$ cat config.mk
export PLATFORM = asap7
export DESIGN_NAME = pq_expiry_reader
export DESIGN_NICKNAME = d
export VERILOG_FILES = /design/src/rtl/pq_pkg.sv /design/src/rtl/pq_time_base.sv /design/src/rtl/pq_expiry_reader.sv
export SDC_FILE = /design/constraint.sdc
export NUM_CORES = 1
export LEC_CHECK = 0
export BUFFER_PORTS_ARGS = -buffer_cell BUFx4_ASAP7_75t_R
export CAP_MARGIN = 20
export CORE_UTILIZATION = 40
export CORNER = BC
export CTS_CLUSTER_SIZE = 20
export DETAILED_ROUTE_END_ITERATION = 8
export PLACE_DENSITY = 0.67
export SYNTH_ARGS = -nofsm -noshare
export SYNTH_HDL_FRONTEND = slang
export SYNTH_SLANG_ARGS = --single-unit
$ cat constraint.sdc
# times in ps, capacitances in fF
create_clock -name clk_i -period 240 [get_ports clk_i]
set_input_delay 0 -clock clk_i [delete_from_list [all_inputs] [get_ports clk_i]]
set_output_delay 0 -clock clk_i [all_outputs]
set_load 10 [all_outputs]
$ cat src/rtl/pq_pkg.sv
// Shared types and widths for the hardware priority queue.
// A cell carries a timestamp (data) and an entry id; the reader FSM
// state type lives here so the insert side and tooling can share it.
package pq_pkg;

  localparam int unsigned TIME_WIDTH = 8;
  localparam int unsigned ID_WIDTH   = 4;
  // The payload of a queue cell is its timestamp.
  localparam int unsigned DATA_WIDTH = TIME_WIDTH;

  typedef struct packed {
    logic [DATA_WIDTH-1:0] data;
    logic [ID_WIDTH-1:0]   id;
  } cell_t;

  typedef enum logic [1:0] {
    RD_IDLE,
    RD_POP,
    RD_SETTLE
  } rd_state_e;

endpackage

$ cat src/rtl/pq_time_base.sv
// Free-running time base: a prescaler divides clk by PRESCALE and the
// now counter advances by one on each prescaler wrap (modulo 2^TIME_WIDTH).
// Shared by the insert and expiry sides of the priority queue.
module pq_time_base #(
  parameter int unsigned TIME_WIDTH = 8,
  parameter int unsigned PRESCALE   = 1
) (
  input  logic                  clk_i,
  input  logic                  rst_ni,
  output logic [TIME_WIDTH-1:0] now_o
);

  localparam int unsigned PS_W = (PRESCALE > 1) ? $clog2(PRESCALE) : 1;

  logic [PS_W-1:0]       presc_q;
  logic [TIME_WIDTH-1:0] now_q;
  logic                  tick;

  assign tick  = (presc_q == PS_W'(PRESCALE - 1));
  assign now_o = now_q;

  // Prescaler wraps at PRESCALE-1; each wrap advances the time base.
  // NOTE: sequential state uses non-blocking assignments so every register
  // samples the pre-edge values regardless of statement order.
  always_ff @(posedge clk_i or negedge rst_ni) begin
    if (!rst_ni) begin
      presc_q <= '0;
      now_q   <= '0;
    end else begin
      presc_q <= tick ? '0 : presc_q + PS_W'(1);
      if (tick) now_q <= now_q + TIME_WIDTH'(1);
    end
  end

endmodule

$ cat src/rtl/pq_expiry_reader.sv
// Consumer end of the priority queue: watches the head timestamp against
// the local time base, pops expired entries and presents {id,time} on a
// valid/ready port.
// Optional feature: define PQ_LATE_CNT_EN to count pops whose head was
// already past due (saturating 16-bit counter); otherwise late_cnt_o is 0.
module pq_expiry_reader
  import pq_pkg::*;
#(
  parameter int unsigned TIME_WIDTH = pq_pkg::TIME_WIDTH,
  parameter int unsigned ID_WIDTH   = pq_pkg::ID_WIDTH,
  parameter int unsigned PRESCALE   = 1,
  parameter int unsigned SETTLE_CYC = 1
) (
  input  logic                  clk_i,
  input  logic                  rst_ni,
  input  logic                  en_i,
  input  cell_t                 head_i,
  input  logic                  head_valid_i,
  output logic                  pop_o,
  output logic [TIME_WIDTH-1:0] now_o,
  output logic                  exp_valid_o,
  output logic [ID_WIDTH-1:0]   exp_id_o,
  output logic [TIME_WIDTH-1:0] exp_time_o,
  input  logic                  exp_ready_i,
  output logic [15:0]           late_cnt_o
);

  localparam int unsigned CNT_W = $clog2(SETTLE_CYC + 1);
  // Half of the time range: differences below this are in the past.
  localparam logic [TIME_WIDTH-1:0] HALF = {1'b1, {(TIME_WIDTH-1){1'b0}}};

  rd_state_e             state_q;
  logic [CNT_W-1:0]      cnt_q;
  logic                  pop_q;
  logic                  exp_valid_q;
  logic [ID_WIDTH-1:0]   exp_id_q;
  logic [TIME_WIDTH-1:0] exp_time_q;

  logic [TIME_WIDTH-1:0] now;
  logic [TIME_WIDTH-1:0] head_time;
  logic [TIME_WIDTH-1:0] diff;
  logic                  expired;
  logic                  out_free;
  logic                  transfer;
  logic                  go;

  pq_time_base #(
    .TIME_WIDTH (TIME_WIDTH),
    .PRESCALE   (PRESCALE)
  ) u_time_base (
    .clk_i  (clk_i),
    .rst_ni (rst_ni),
    .now_o  (now)
  );

  assign head_time = TIME_WIDTH'(head_i.data);
  // Wrap-safe: a head is due when now is at most half the range past it.
  assign diff      = now - head_time;
  assign expired   = (diff < HALF);
  assign transfer  = exp_valid_q & exp_ready_i;
  assign out_free  = ~exp_valid_q | exp_ready_i;
  assign go        = (state_q == RD_IDLE) & en_i & head_valid_i & expired & out_free;

  // Reader FSM with registered pop strobe and output register. The settle
  // counter is loaded on entry to POP and counts SETTLE_CYC..1 across POP
  // and SETTLE, so the next head evaluation is SETTLE_CYC+1 cycles after
  // the previous one.
  always_ff @(posedge clk_i or negedge rst_ni) begin
    if (!rst_ni) begin
      state_q     <= RD_IDLE;
      cnt_q       <= '0;
      pop_q       <= 1'b0;
      exp_valid_q <= 1'b0;
      exp_id_q    <= '0;
      exp_time_q  <= '0;
    end else begin
      // NOTE: a later non-blocking assignment in the same block wins, so a
      // POP reload below overrides this clear for back-to-back transfers.
      if (transfer) exp_valid_q <= 1'b0;
      case (state_q)
        RD_IDLE: begin
          if (go) begin
            state_q <= RD_POP;
            pop_q   <= 1'b1;
            cnt_q   <= CNT_W'(SETTLE_CYC);
          end
        end
        RD_POP: begin
          pop_q       <= 1'b0;
          exp_valid_q <= 1'b1;
          exp_id_q    <= ID_WIDTH'(head_i.id);
          exp_time_q  <= head_time;
          if (cnt_q == CNT_W'(1)) begin
            state_q <= RD_IDLE;
          end else begin
            state_q <= RD_SETTLE;
            cnt_q   <= cnt_q - CNT_W'(1);
          end
        end
        RD_SETTLE: begin
          if (cnt_q == CNT_W'(1)) state_q <= RD_IDLE;
          else                    cnt_q   <= cnt_q - CNT_W'(1);
        end
        default: begin
          state_q <= RD_IDLE;
          pop_q   <= 1'b0;
        end
      endcase
    end
  end

  assign pop_o       = pop_q;
  assign now_o       = now;
  assign exp_valid_o = exp_valid_q;
  assign exp_id_o    = exp_id_q;
  assign exp_time_o  = exp_time_q;

`ifdef PQ_LATE_CNT_EN
  logic [15:0] late_q;

  // Count pops whose head was strictly past due; saturates at all-ones.
  always_ff @(posedge clk_i or negedge rst_ni) begin
    if (!rst_ni) begin
      late_q <= '0;
    end else if (go && (diff != '0) && (late_q != 16'hFFFF)) begin
      late_q <= late_q + 16'd1;
    end
  end

  assign late_cnt_o = late_q;
`else
  assign late_cnt_o = 16'h0;
`endif

endmodule

==> impl_metrics.prom, run 1 <==
# TYPE chip_impl_metric gauge
chip_impl_metric{name="dr.pass1.iters",unit=""} 3
chip_impl_metric{name="synthToLayoutAreaGrowth",unit="%"} 39.3
chip_impl_metric{name="core.rowCount",unit=""} 26
chip_impl_info{name="outcome",value="completed"} 1
chip_impl_metric{name="cts-resized-gates",unit=""} 0
chip_impl_metric{name="postSynthRegisterBits",unit=""} 25
chip_impl_info{name="cell_with_the_largest_stage_delay_on_the_worst_path",value="DFFASRHQNx1"} 1
chip_impl_metric{name="layout_min_cycle_time",unit="ps"} 179
chip_impl_info{name="tritoncts",value="done"} 1
chip_impl_metric{name="synthesis.instances",unit=""} 148
chip_impl_metric{name="multi_input_area",unit="um2"} 8.08
chip_impl_metric{name="io_pins",unit=""} 55
chip_impl_metric{name="layout_worst_path_cycle_share",unit="%"} 74.7
chip_impl_metric{name="register_area",unit="um2"} 9.48
chip_impl_metric{name="final_max_tran_viols",unit=""} 0
chip_impl_metric{name="hold_ws",unit="ps"} 4.39
chip_impl_metric{name="critical_path.max_stage_delay",unit="ps"} 61
chip_impl_info{name="dominant_synthesized_flop_cell",value="DFFASRHQNx1"} 1
chip_impl_metric{name="clkTransAtPathRegs",unit="ps"} 33
chip_impl_metric{name="critPathArrivalTime",unit="ps"} 205
chip_impl_info{name="clock-root-buffer",value="BUFx2"} 1
chip_impl_info{name="rsz0062_at_grt",value="false"} 1
chip_impl_metric{name="number_of_global_route_vias_before_repair",unit=""} 1413
chip_impl_metric{name="postRouteWirelength",unit="um"} 377
chip_impl_metric{name="m3_wirelength",unit="um"} 186
chip_impl_metric{name="worstSkewPairLatency",unit="ps"} 37
chip_impl_metric{name="distinct_cell_type_count_of_the_synthesized_netlist",unit=""} 25
chip_impl_metric{name="cellPowerDensity",unit="nW/um2"} 17400
chip_impl_metric{name="setup_tns",unit="ps"} 0
chip_impl_metric{name="drtIter0Drc",unit=""} 26
chip_impl_metric{name="stdcell_count",unit=""} 290
chip_impl_metric{name="irDropWorstVdd",unit="mV"} 3.21
chip_impl_metric{name="final_layout_size_suffix_gt1_share",unit="%"} 44.5
chip_impl_metric{name="timing.max_slew.rel_slack",unit="%"} 75.4
chip_impl_metric{name="io_buffer_count",unit=""} 38
chip_impl_metric{name="timing.fmax",unit="MHz"} 5580
chip_impl_metric{name="worst-slew-pin-transition",unit="ps"} 78.9
chip_impl_metric{name="start_util",unit="%"} 41.1
chip_impl_info{name="layout.cells.most_common",value="BUFx4"} 1
chip_impl_metric{name="wire_length_of_the_first_global_routing_pass",unit="um"} 628
chip_impl_metric{name="antenna_left",unit=""} 0
chip_impl_info{name="commonest_cells_after_routing_fill_and_taps_aside",value="38 x BUFx4, 32 x BUFx2, 25 x INVx1, 25 x DFFASRHQNx1, 25 x TIEHIx1"} 1
chip_impl_metric{name="floorplan.die.height",unit="um"} 9.14
chip_impl_metric{name="filler_cell_count",unit=""} 307
chip_impl_info{name="hold_path_class",value="primary input to flop"} 1
chip_impl_metric{name="syn_avg_cell_area",unit="um2"} 0.138
chip_impl_metric{name="detail_route.wirelength.m2",unit="um"} 139
chip_impl_metric{name="grtUsageTotal",unit="%"} 5.76
chip_impl_metric{name="die-area",unit="um2"} 83.6
chip_impl_metric{name="cts-buffers-inserted",unit=""} 3
chip_impl_metric{name="cellLeakagePower",unit="uW"} 0.0146
chip_impl_metric{name="largest_net_degree_at_the_start_of_global_routing",unit=""} 26
chip_impl_metric{name="post_drt_wl_per_cell",unit="um"} 1.30
chip_impl_metric{name="share_of_synthesized_area_occupied_by_flip_flops_and_latches",unit="%"} 46.4
chip_impl_metric{name="grt-ovfl-total",unit=""} 0
chip_impl_metric{name="numClockSinks",unit=""} 25
chip_impl_metric{name="drc",unit=""} 0
chip_impl_metric{name="vias_per_cell",unit=""} 5.08
chip_impl_metric{name="gp_routability_congestion",unit=""} 0.490
chip_impl_info{name="crit_family",value="flip-flops"} 1
chip_impl_metric{name="finalClockSkew",unit="ps"} 3.08
chip_impl_metric{name="cts.path.max_buffers",unit=""} 2
chip_impl_info{name="startpoint_type",value="flop"} 1
chip_impl_metric{name="nets",unit=""} 256
chip_impl_metric{name="async_flop_share",unit="%"} 100
chip_impl_info{name="worstPathCellList",value="XNOR2x2 > OR3x1 > OAI21x1 > AO211x2 > OA21x2"} 1
chip_impl_metric{name="cts-htree-levels",unit=""} 1
chip_impl_metric{name="dp.cells",unit=""} 257
chip_impl_info{name="setup.worst_path.end_class",value="flop"} 1
chip_impl_metric{name="detailed_place_hpwl",unit="um"} 287
chip_impl_metric{name="post-route-util",unit="%"} 57.3
chip_impl_metric{name="crit_fanout",unit=""} 6
chip_impl_metric{name="timing.critical_path.required",unit="ps"} 265
chip_impl_metric{name="syn_area",unit="um2"} 20.4
chip_impl_metric{name="wl_m4",unit="um"} 21
chip_impl_metric{name="report.final.setup_viol",unit=""} 0
chip_impl_metric{name="detailroute.via_count",unit=""} 1474
chip_impl_metric{name="critPathBufInv",unit=""} 0
chip_impl_metric{name="coreArea",unit="um2"} 49.7
chip_impl_metric{name="maxCapViolations",unit=""} 0
chip_impl_info{name="path_class",value="flop to flop"} 1
chip_impl_metric{name="synthesis.yosys.warnings",unit=""} 1
chip_impl_metric{name="final_hold_violation_count",unit=""} 0
chip_impl_metric{name="diodes_inserted",unit=""} 0
chip_impl_metric{name="die_wd",unit="um"} 9.14
## routing by layer
layer,GRT usage (%),part of all wire [%],vias up
M1,-,-,594
M2,12.4,37,766
M3,10.9,49,75
M4,1.82,5.6,39
M5,3.20,7.7,0
M6,0,0,0
M7,0,0,-
## Yosys cell counts (2+ instances only)
| cell | number | share of area, % |
|---|---|---|
| NAND2x1 | 3 | 1.3 |
| DFFASRHQNx1 | 25 | 46 |
| OAI21x1 | 3 | 1.7 |
| OA211x2 | 4 | 2.3 |
| XOR2x2 | 3 | 2.4 |
| XNOR2x2 | 6 | 4.7 |
| AND3x1 | 13 | 5.6 |
| OR3x1 | 5 | 2.1 |
| OA22x2 | 2 | 1.4 |
| AND2x2 | 8 | 3.4 |
| AO21x1 | 15 | 6.4 |
| OA21x2 | 2 | 1.0 |
| INVx1 | 25 | 5.4 |
| OR2x2 | 2 | 0.86 |
| AND4x2 | 2 | 1.1 |
| BUFx2 | 21 | 7.5 |
## what timing repair did
item                      in CTS  in global routing
hold buffers                  27                  2
hold endpoints to repair      38                  2
setup buffers                  0                  0
## final cells by class
class                           count  share of cell area [%]
Sequential cell                    25                    33.3
Multi-Input combinational cell     74                    28.4
Timing Repair Buffer               69                    21.7
Tie cell                           41                    6.31
Tap cell                           52                    5.33
Inverter                           25                    3.85
Clock buffer                        3                   0.769
Clock inverter                      1                   0.308
## registers in the layout, summed over array words and instances, names as in the netlist
register           count
exp_valid_o            1
u_time_base.now_o      8
exp_time_o             8
pop_o                  1
cnt_q                  1
state_q                2
exp_id_o               4
## final timing paths
kind | startpoint | to | slack [ps] | depth (start not counted)
worst max-delay path | u_time_base.now_o[3]$_DFF_PN0_ | cnt_q$_DFFE_PN0P_ | 61 | 5
worst min-delay path | head_i[8] | exp_time_o[4]$_DFFE_PN0P_ | 4 | 4
worst max register to register | u_time_base.now_o[3]$_DFF_PN0_ | cnt_q$_DFFE_PN0P_ | 61 | 5
worst min register to register | u_time_base.now_o[0]$_DFF_PN0_ | u_time_base.now_o[0]$_DFF_PN0_ | 42 | 0
max in group asynchronous | rst_ni | state_q[0]$_DFFE_PN0P_ | 212 | 4
min in group asynchronous | rst_ni | u_time_base.now_o[6]$_DFF_PN0_ | 7 | 4
## cells by family after synthesis
| family | after synthesis | synth area share [%] |
|---|---|---|
| XOR/XNOR | 10 | 7.93 |
| AO/OA/AOI/OAI | 30 | 16.6 |
| flip-flops | 25 | 46.4 |
| buffers and inverters | 47 | 13.6 |
| AND/OR/NAND/NOR | 33 | 14.4 |
| other | 2 | 0.429 |
| adder cells (fa/ha/maj) | 1 | 0.643 |
## worst reg2reg max path: stages, from the launching register on
cell	delay, ps
DFFASRHQNx1	61
XNOR2x2	31
OR3x1	24
OAI21x1	11
AO211x2	24
OA21x2	16
## metrics by stage
step,area (um2),setup slack [ps],power (uW)
6_report,28.4,60.6,494
5_1_grt,28.4,55.7,508
2_1_floorplan,22.1,69.8,354
3_3_place_gp,26.0,65.8,416
3_5_place_dp,26.0,64.5,417
4_1_cts,28.3,59.8,496
## power breakdown
part	switching (uW)	leakage [uW]	internal (uW)	total, uW
logic	163	0.0116	90.7	254
registers	9.12	0.00284	160	169
clock network	50.9	0.000196	20.2	71.1
total	223	0.0146	271	494
No activity file was read; power rests on OpenSTA's default activity.
==> run 2: changes to the inputs <==
==> constraint.sdc (replaced) <==
# times in ps, capacitances in fF
create_clock -name clk_i -period 170 [get_ports clk_i]
set_input_delay 0 -clock clk_i [delete_from_list [all_inputs] [get_ports clk_i]]
set_output_delay 0 -clock clk_i [all_outputs]
set_load 10 [all_outputs]
==> run 2 against run 1 <==
Compared with the run above: total power rose by 40%; sequential share of layout area fell by 0.78 points; die area did not move; fmax rose by 5.8%; critical path type unchanged; critical endpoint is now pop_o$_DFFE_PN0P_.
==> impl_metrics.prom, run 2 (synthesis gave the netlist of run 1 again) <==
# TYPE chip_impl_metric gauge
chip_impl_info{name="outcome",value="completed"} 1
chip_impl_metric{name="cellPowerDensity",unit="nW/um2"} 23800
chip_impl_metric{name="core.rowCount",unit=""} 26
chip_impl_metric{name="detailed_place_hpwl",unit="um"} 283
chip_impl_metric{name="timing.critical_path.required",unit="ps"} 204
chip_impl_metric{name="rrSetupSlack",unit="ps"} 0.5
chip_impl_metric{name="maxCapViolations",unit=""} 0
chip_impl_metric{name="die-area",unit="um2"} 83.6
chip_impl_metric{name="drtIter0Drc",unit=""} 25
chip_impl_metric{name="synthToLayoutAreaGrowth",unit="%"} 42.6
chip_impl_metric{name="detailroute.via_count",unit=""} 1528
chip_impl_metric{name="coreArea",unit="um2"} 49.7
chip_impl_metric{name="multi_input_area",unit="um2"} 8.09
chip_impl_metric{name="stdcell_count",unit=""} 297
chip_impl_metric{name="gp_routability_congestion",unit=""} 0.494
chip_impl_metric{name="place_worst_setup_slack",unit="ps"} -3.67
chip_impl_info{name="clock-root-buffer",value="BUFx2"} 1
chip_impl_metric{name="worst_r2r_path_depth",unit=""} 5
chip_impl_metric{name="layout_min_cycle_time",unit="ps"} 170
chip_impl_metric{name="wire_length_of_the_first_global_routing_pass",unit="um"} 613
chip_impl_metric{name="die_wd",unit="um"} 9.14
chip_impl_metric{name="nets",unit=""} 263
chip_impl_metric{name="m3_wirelength",unit="um"} 167
chip_impl_metric{name="vias_per_cell",unit=""} 5.14
chip_impl_metric{name="floorplan.die.height",unit="um"} 9.14
chip_impl_metric{name="diodes_inserted",unit=""} 0
chip_impl_metric{name="worstSkewPairLatency",unit="ps"} 36
chip_impl_metric{name="dr.pass1.iters",unit=""} 2
chip_impl_metric{name="worst-slew-pin-transition",unit="ps"} 79.3
chip_impl_info{name="r2r-start",value="u_time_base.now_o[7]$_DFF_PN0_"} 1
chip_impl_metric{name="final.setup.worst_slack",unit="ps"} 0.492
chip_impl_metric{name="start_util",unit="%"} 41.1
chip_impl_metric{name="register_area",unit="um2"} 9.48
chip_impl_metric{name="grt-ovfl-total",unit=""} 0
chip_impl_metric{name="cts-buffers-inserted",unit=""} 3
chip_impl_metric{name="timing.fmax",unit="MHz"} 5900
chip_impl_metric{name="numClockSinks",unit=""} 25
chip_impl_metric{name="io_pins",unit=""} 55
chip_impl_info{name="hold_path_class",value="primary input to flop"} 1
chip_impl_metric{name="drc",unit=""} 0
chip_impl_info{name="critical_path.reg2reg.endpoint",value="pop_o$_DFFE_PN0P_"} 1
chip_impl_metric{name="filler_cell_count",unit=""} 279
chip_impl_metric{name="post_drt_wl_per_cell",unit="um"} 1.22
chip_impl_info{name="startpoint_type",value="flop"} 1
chip_impl_metric{name="grtUsageTotal",unit="%"} 5.48
chip_impl_metric{name="number_of_global_route_vias_before_repair",unit=""} 1484
chip_impl_info{name="crit_end",value="pop_o$_DFFE_PN0P_"} 1
chip_impl_info{name="tritoncts",value="done"} 1
chip_impl_info{name="path_class",value="flop to flop"} 1
chip_impl_metric{name="report.final.setup_viol",unit=""} 0
chip_impl_info{name="setup.worst_path.end_class",value="flop"} 1
chip_impl_metric{name="cts-htree-levels",unit=""} 1
chip_impl_metric{name="wl_m4",unit="um"} 30
chip_impl_metric{name="antenna_left",unit=""} 0
chip_impl_info{name="commonest_cells_after_routing_fill_and_taps_aside",value="38 x BUFx4, 28 x BUFx2, 25 x INVx1, 25 x DFFASRHQNx1, 25 x TIEHIx1"} 1
chip_impl_metric{name="finalClockSkew",unit="ps"} 3.16
chip_impl_metric{name="detail_route.wirelength.m2",unit="um"} 147
chip_impl_metric{name="final_hold_violation_count",unit=""} 0
chip_impl_metric{name="cts.path.max_buffers",unit=""} 2
chip_impl_metric{name="critPathArrivalTime",unit="ps"} 204
chip_impl_metric{name="final_layout_size_suffix_gt1_share",unit="%"} 46.5
chip_impl_metric{name="clkTransAtPathRegs",unit="ps"} 29
chip_impl_info{name="cp-startpoint",value="u_time_base.now_o[7]$_DFF_PN0_"} 1
chip_impl_metric{name="io_buffer_count",unit=""} 38
chip_impl_info{name="rsz0062_at_grt",value="true"} 1
chip_impl_metric{name="cellLeakagePower",unit="uW"} 0.0160
chip_impl_metric{name="crit_fanout",unit=""} 3
chip_impl_metric{name="dp.cells",unit=""} 266
chip_impl_metric{name="irDropWorstVdd",unit="mV"} 4.11
chip_impl_metric{name="postRouteWirelength",unit="um"} 363
chip_impl_metric{name="largest_net_degree_at_the_start_of_global_routing",unit=""} 26
chip_impl_info{name="layout.cells.most_common",value="BUFx4"} 1
chip_impl_metric{name="layout_worst_path_cycle_share",unit="%"} 99.7
chip_impl_metric{name="timing.max_slew.rel_slack",unit="%"} 75.2
chip_impl_metric{name="final_max_tran_viols",unit=""} 0
## run 2: cell type report
type	instances	area share, %
flip-flops and latches	25	32.5
repair buffers	76	23.5
inverters	25	3.76
tie cells	41	6.16
multi-input cells	74	27.8
clock buffers	4	1.00
well taps	52	5.21
## run 2: critical path, cell delays in order, from the launching register on
cell and delay, ps:
DFFASRHQNx1 52, XNOR2x2 28, OA211x2 25, OA211x2 26, AO211x2 19, AO22x2 18
## run 2: where the power goes
| part | total, uW | switching [uW] | internal (uW) | leakage [uW] |
|---|---|---|---|---|
| Combinational | 360 | 232 | 129 | 0.0130 |
| Clock | 94.9 | 63.3 | 31.7 | 0.000174 |
| Sequential | 237 | 11.3 | 225 | 0.00284 |
## run 2: routing by layer
| layer | share of wire [%] | track usage, % | up-vias |
|---|---|---|---|
| M7 | 0 | 0 | - |
| M6 | 0 | 0 | 0 |
| M5 | 5.0 | 2.15 | 0 |
| M4 | 8.3 | 2.06 | 28 |
| M3 | 46 | 10.7 | 80 |
| M2 | 40 | 11.8 | 811 |
| M1 | - | - | 609 |
## run 2: worst min path at each step
stage / cells after the start / startpoint / to
after detailed placement: 1 / rst_ni / u_time_base.now_o[1]$_DFF_PN0_
final: 4 / head_i[6] / exp_time_o[2]$_DFFE_PN0P_
after global placement: 1 / rst_ni / u_time_base.now_o[1]$_DFF_PN0_
after CTS: 4 / head_i[3] / exp_id_o[3]$_DFFE_PN0P_
after global routing: 4 / head_i[5] / exp_time_o[1]$_DFFE_PN0P_
after floorplan: 0 / rst_ni / cnt_q$_DFFE_PN0P_
## run 2: through the flow
stage / setup TNS [ps] / hold WS (ps) / utilization [%] / power, uW / instance area (um2)
2_1_floorplan: 0 / -16.9 / - / 500 / 22.1
3_3_place_gp: -2.15 / 8.51 / 54.0 / 591 / 26.8
3_5_place_dp: -4.89 / 7.71 / 54.0 / 592 / 26.8
4_1_cts: -0.0670 / 0.0380 / 58.0 / 696 / 28.8
5_1_grt: -2.01 / 0.328 / 58.6 / 713 / 29.1
6_report: 0 / 1.40 / 58.6 / 692 / 29.1
## run 2: timing repair
action,in CTS,in global routing
pin swaps,8,6
setup buffers,2,1
gates resized for setup,0,1
hold buffers,21,3
endpoints found under the setup margin,4,4
endpoints found under the hold margin,38,3
